**config.mk**
```make
export PLATFORM = ihp-sg13g2
export DESIGN_NAME = aipp_vrm_responder
export DESIGN_NICKNAME = d
export VERILOG_FILES = /design/src/rtl/aipp_vrm_responder.sv
export SDC_FILE = /design/constraint.sdc
export NUM_CORES = 1
export LEC_CHECK = 0
export BUFFER_PORTS_ARGS = -buffer_cell sg13g2_buf_2
export CORE_MARGIN = 24
export CORE_UTILIZATION = 59
export DETAILED_ROUTE_END_ITERATION = 12
export GPL_TIMING_DRIVEN = 0
export PLACE_DENSITY = 0.82
export SYNTH_ARGS = -nofsm -noshare
export SYNTH_HDL_FRONTEND = slang
export SYNTH_SLANG_ARGS = --single-unit
```
**constraint.sdc**
```tcl
create_clock -name clk -period 1.75 [get_ports clk]
set_input_delay 0.0875 -clock clk [delete_from_list [all_inputs] [get_ports clk]]
set_output_delay 0.0875 -clock clk [all_outputs]
set_load 0.02 [all_outputs]
```
**src/rtl/aipp_vrm_responder.sv**
```systemverilog
// VRM-side responder for the AIPP pre-trigger protocol: ramps VID idle->boost on a
// trigger, holds boost through the released load burst, ramps back, and reports lead time.
module aipp_vrm_responder #(
    parameter int VID_W      = 8,
    parameter int VID_IDLE   = 80,
    parameter int VID_BOOST  = 120,
    parameter int STEP       = 4,
    parameter int STEP_CYC   = 1000,
    parameter int HOLD_CYC   = 2000,
    parameter int ORPHAN_CYC = 20000
) (
    input  logic             clk,
    input  logic             rst_n,
    input  logic             vrm_trigger,
    input  logic             data_release,
    output logic [VID_W-1:0] vid_out,
    output logic             power_good,
    output logic             ramping,
    output logic [31:0]      lead_cycles,
    output logic             lead_valid,
    output logic             err_late,
    output logic             err_orphan,
    output logic [2:0]       dbg_state
);

    typedef enum logic [2:0] {
        S_IDLE      = 3'd0,
        S_RAMP_UP   = 3'd1,
        S_BOOSTED   = 3'd2,
        S_LOAD      = 3'd3,
        S_RAMP_DOWN = 3'd4
    } state_t;

    localparam logic [VID_W:0]   BOOST_X = (VID_W+1)'(VID_BOOST);
    localparam logic [VID_W:0]   IDLE_X  = (VID_W+1)'(VID_IDLE);
    localparam logic [VID_W:0]   STEP_X  = (VID_W+1)'(STEP);
    localparam logic [VID_W-1:0] BOOST_V = VID_W'(VID_BOOST);
    localparam logic [VID_W-1:0] IDLE_V  = VID_W'(VID_IDLE);

    state_t           state_q, state_d;
    logic [VID_W-1:0] vid_q, vid_d, vid_up, vid_dn;
    logic [VID_W:0]   vid_x, vid_up_x;
    // One timer serves as step, hold and orphan timer; the states never overlap.
    logic [31:0]      tmr_q, tmr_d;
    logic [31:0]      lead_cnt_q, lead_cnt_d, lead_inc;
    logic [31:0]      lead_cycles_d;
    logic             pend_q, pend_d;
    logic             lead_done_q, lead_done_d;
    logic             lead_valid_d, err_late_d, err_orphan_d;
    logic             step_wrap, report;

    assign vid_x     = {1'b0, vid_q};
    assign vid_up_x  = vid_x + STEP_X;
    assign vid_up    = (vid_up_x > BOOST_X) ? BOOST_V : vid_up_x[VID_W-1:0];
    assign vid_dn    = (vid_x < IDLE_X + STEP_X) ? IDLE_V : VID_W'(vid_x - STEP_X);
    assign step_wrap = (tmr_q == 32'(STEP_CYC - 1));
    assign lead_inc  = (lead_cnt_q == '1) ? lead_cnt_q : lead_cnt_q + 32'd1;

    always_comb begin
        state_d       = state_q;
        vid_d         = vid_q;
        tmr_d         = tmr_q + 32'd1;
        pend_d        = pend_q;
        lead_cnt_d    = lead_inc;
        lead_done_d   = lead_done_q;
        lead_cycles_d = lead_cycles;
        lead_valid_d  = 1'b0;
        err_late_d    = 1'b0;
        err_orphan_d  = 1'b0;
        report        = 1'b0;
        unique case (state_q)
            S_IDLE, S_RAMP_DOWN: begin
                if (data_release || vrm_trigger) begin
                    state_d     = S_RAMP_UP;
                    tmr_d       = '0;
                    lead_cnt_d  = '0;
                    lead_done_d = 1'b0;
                    // A release here doubles as the trigger and reports zero lead.
                    if (data_release) begin
                        err_late_d    = 1'b1;
                        pend_d        = 1'b1;
                        lead_cycles_d = '0;
                        lead_valid_d  = 1'b1;
                        lead_done_d   = 1'b1;
                    end
                end else if (state_q == S_RAMP_DOWN && step_wrap) begin
                    tmr_d = '0;
                    vid_d = vid_dn;
                    if (vid_dn == IDLE_V) state_d = S_IDLE;
                end
            end
            S_RAMP_UP: begin
                if (data_release) begin
                    err_late_d = 1'b1;
                    pend_d     = 1'b1;
                    report     = 1'b1;
                end
                if (step_wrap) begin
                    tmr_d = '0;
                    vid_d = vid_up;
                    if (vid_up == BOOST_V) begin
                        if (pend_d) begin
                            state_d = S_LOAD;
                            pend_d  = 1'b0;
                        end else begin
                            state_d = S_BOOSTED;
                        end
                    end
                end
            end
            S_BOOSTED: begin
                if (data_release) begin
                    state_d = S_LOAD;
                    tmr_d   = '0;
                    report  = 1'b1;
                end else if (vrm_trigger) begin
                    tmr_d = '0;
                end else if (tmr_q == 32'(ORPHAN_CYC - 1)) begin
                    err_orphan_d = 1'b1;
                    state_d      = S_RAMP_DOWN;
                    tmr_d        = '0;
                end
            end
            S_LOAD: begin
                if (data_release || vrm_trigger) begin
                    tmr_d  = '0;
                    report = data_release;
                end else if (tmr_q == 32'(HOLD_CYC - 1)) begin
                    state_d = S_RAMP_DOWN;
                    tmr_d   = '0;
                end
            end
            default: state_d = S_IDLE;
        endcase
        // Only the first release after acceptance updates the lead measurement.
        if (report && !lead_done_q) begin
            lead_cycles_d = lead_inc;
            lead_valid_d  = 1'b1;
            lead_done_d   = 1'b1;
        end
    end

    always_ff @(posedge clk or negedge rst_n) begin
        if (!rst_n) begin
            state_q     <= S_IDLE;
            vid_q       <= IDLE_V;
            tmr_q       <= '0;
            lead_cnt_q  <= '0;
            pend_q      <= 1'b0;
            lead_done_q <= 1'b0;
            lead_cycles <= '0;
            lead_valid  <= 1'b0;
            err_late    <= 1'b0;
            err_orphan  <= 1'b0;
            power_good  <= 1'b0;
            ramping     <= 1'b0;
        end else begin
            state_q     <= state_d;
            vid_q       <= vid_d;
            tmr_q       <= tmr_d;
            lead_cnt_q  <= lead_cnt_d;
            pend_q      <= pend_d;
            lead_done_q <= lead_done_d;
            lead_cycles <= lead_cycles_d;
            lead_valid  <= lead_valid_d;
            err_late    <= err_late_d;
            err_orphan  <= err_orphan_d;
            power_good  <= (state_d == S_BOOSTED) || (state_d == S_LOAD);
            ramping     <= (state_d == S_RAMP_UP) || (state_d == S_RAMP_DOWN);
        end
    end

    assign vid_out   = vid_q;
    assign dbg_state = state_q;

endmodule

```
==> qor.csv <==
stage;metric;value;unit
synthesis;synth_cell_type_count;31;
timing;finalCritPeriodShare;95.4;%
timing;drv_fanout;1;
final_layout;finalNonFillerCells;779;
final_layout;fillers;789;
die;io_pins;52;
global_routing;grt_pass1_wl;32300;um
placed_design;gp_congestion;0.502;
die;die_x;180;um
clock_network;clk_latency;0.43;ns
global_routing;grt_pass1_vias;5030;
clock_network;cts_tree;built;
timing;drv_slew;0;
synthesis;ys_seq_area_share;53.5;%
final_layout;drive_gt1_share;16.3;%
routing;drt-vias-per-instance;6.39;
placed_design;io_buffers;50;
worst_setup_path;cp_data_arrival_time;1.96;ns
placed_design;placedCellCount;704;
timing;finalSetupViolations;0;
routing;topRoutingLayerUsed;Metal5;
final_layout;ff_latch_area;5540;um2
power;p_leak;373;nW
timing;hold_viol_final;0;
final_layout;diodes;0;
synthesis;synth-warning-count;1;
clock_network;cts.path.max_buffers;3;
clock_network;clock_sinks;113;
final_layout;nets;770;
final_layout;final_cell_mix;dfrbpq_1 (112), buf_1 (78), nor2_1 (72), buf_2 (58), a21oi_1 (53);
routing;drc;0;
routing;vias;4978;
global_routing;antenna_found_initial;0;
placed_design;dp_hpwl;14600;um
die;rows;34;
final_layout;area_growth;17.8;%
worst_setup_path;cp-end-kind;flop;
final_layout;multi_input_area;4340;um2
routing;antenna_left;0;
worst_setup_path;startpoint_type;flop;
synthesis;syn_area_per_cell;16.9;um2
die;n_tap_cell;0;
routing;dr_wl_metal3;8300;um
synthesis;ys_ff_latch;113;
clock_network;htreeDepth;5;
synthesis;synth.net_count;616;
status;status;complete, but fails checks;
timing;clock-skew-final;0.0102;ns
timing;tightest_slew;0.280;ns
synthesis;synth_top_flop_cell;dfrbpq_1;
clock_network;cts.clk_slew.worst_paths;0.04;ns
global_routing;grt_max_degree;17;
global_routing;track_usage;8.30;%
power;power_density;571;nW/um2
timing;max_freq;599;MHz
routing;metal2_length;10700;um
final_layout;layout_commonest_cell;dfrbpq_1;
routing;totalWireLength;20100;um
worst_setup_path;crit_type;flop to flop;
worst_setup_path;crit_required;2.04;ns
run;drv_cap;0;
routing;drt_iter0_markers;282;
global_routing;gr-total-overflow;0;
die;start_util;60.8;%
timing;relSlewSlack;88.8;%
clock_network;cts_made_buffers;49;
worst_setup_path;path_max_fanout;8;
routing;first_pass_iters;5;
routing;wl_metal4;1110;um
synthesis;syn_inst;612;
placed_design;post-place-ws;-0.0914;ns
timing;fin_ws;0.0802;ns
routing;wire_per_inst;25.8;um
min_path;hp-class;primary input to asynchronous set/reset pin;
synthesis;syn_area;10400;um2
status;violations;fanout limit;
die;die-area;32600;um2
die;fp.dieH;180;um
clock_network;cts-root-buf;buf_4;
power;vdd_drop_max;0.00476;V
die;core;17000;um2
timing;finalCriticalPeriod;1.67;ns
## critical path, cell delays in order, from the launching register on
cell and delay [ns]:
dfrbpq_1 0.22, and2_1 0.11, nand4_1 0.11, buf_1 0.11, buf_1 0.16, or4_1 0.24, buf_1 0.10, nor2_2 0.09
buf_8 0.09, buf_2 0.12, nor2_1 0.08, o21ai_1 0.10
## area by class of cell
class / count / area share (%)
Clock inverter: 15 / 0.669
Inverter: 20 / 0.892
Buffer: 44 / 3.29
Multi-Input combinational cell: 435 / 35.6
Clock buffer: 49 / 7.02
Sequential cell: 113 / 45.4
Timing Repair Buffer: 103 / 7.15
## cells in the mapped netlist, types with 4 or more instances
cell	instances	share of area [%]
a21o_1	25	3.1
a21oi_1	53	4.6
and2_1	17	1.5
and3_1	8	0.98
and4_1	6	0.84
buf_1	33	2.3
buf_2	4	0.35
buf_4	5	0.70
dfrbpq_1	113	53
inv_1	20	1.1
nand2_1	52	3.6
nand2b_1	9	0.79
nand3_1	25	2.2
nand4_1	16	1.7
nor2_1	73	5.1
nor2b_1	5	0.44
nor3_1	9	0.79
nor4_1	16	1.7
o21ai_1	44	3.9
or2_1	8	0.70
xnor2_1	17	2.4
xor2_1	31	4.3
## per-stage QoR
stage	hold WS [ns]	total power, mW	setup TNS [ns]	utilization [%]	instance area (um2)
finish	0.130	6.96	0	71.7	12200
global route	0.143	7.22	-0.0700	71.7	12200
CTS	0.140	6.99	0	71.1	12100
detailed placement	0.276	4.80	-0.872	65.3	11100
global placement	0.270	4.76	0	63.5	10800
floorplan	0.185	4.46	0	-	10400
## worst paths after layout
kind	cells after the start	slack, ns	end	from
worst max-delay path	11	0.08	lead_cycles[24]	lead_cnt_q[7]
worst min-delay path	3	0.13	tmr_q[5]	rst_n
worst max register to register	11	0.08	lead_cycles[24]	lead_cnt_q[7]
worst min register to register	2	0.28	lead_cycles[10]	lead_cycles[10]
max in group asynchronous	5	1.05	lead_cnt_q[3]	rst_n
min in group clk	2	0.28	lead_cycles[10]	lead_cycles[10]
## sequential cells by signal (all words and copies together), names as in the netlist, 2 cells and up
| signal | count |
|---|---|
| dbg_state | 2 |
| vid_out | 8 |
| lead_cnt_q | 32 |
| lead_cycles | 32 |
| tmr_q | 32 |
## repair_timing
item | 4_1_cts | 5_1_grt
resized for setup | 0 | 8
endpoints found under the setup margin | 23 | 44
endpoints found under the hold margin | 3 | 0
setup buffers | 2 | 7
pin swaps | 4 | 5
hold buffers | 2 | 0
## metal layers
| layer | track usage (%) | vias up |
|---|---|---|
| Metal1 | - | 2516 |
| Metal3 | 12.2 | 205 |
| Metal4 | 0.394 | 4 |
| Metal2 | 21.7 | 2253 |
| Metal5 | 0 | - |
## where the power goes
part           internal, mW  switching, mW
registers              3.92          0.131
clock network          1.38          0.825
logic                 0.294          0.409
## cells by family after synthesis
logic type             count (synthesis)  share of synthesized area (%)
AND/OR/NAND/NOR                      257                           22.2
XOR/XNOR                              48                           6.73
AO/OA/AOI/OAI                        127                           12.2
buffers and inverters                 64                           4.87
multiplexers                           3                          0.526
flip-flops                           113                           53.5
(Power assumes the default switching activity.)
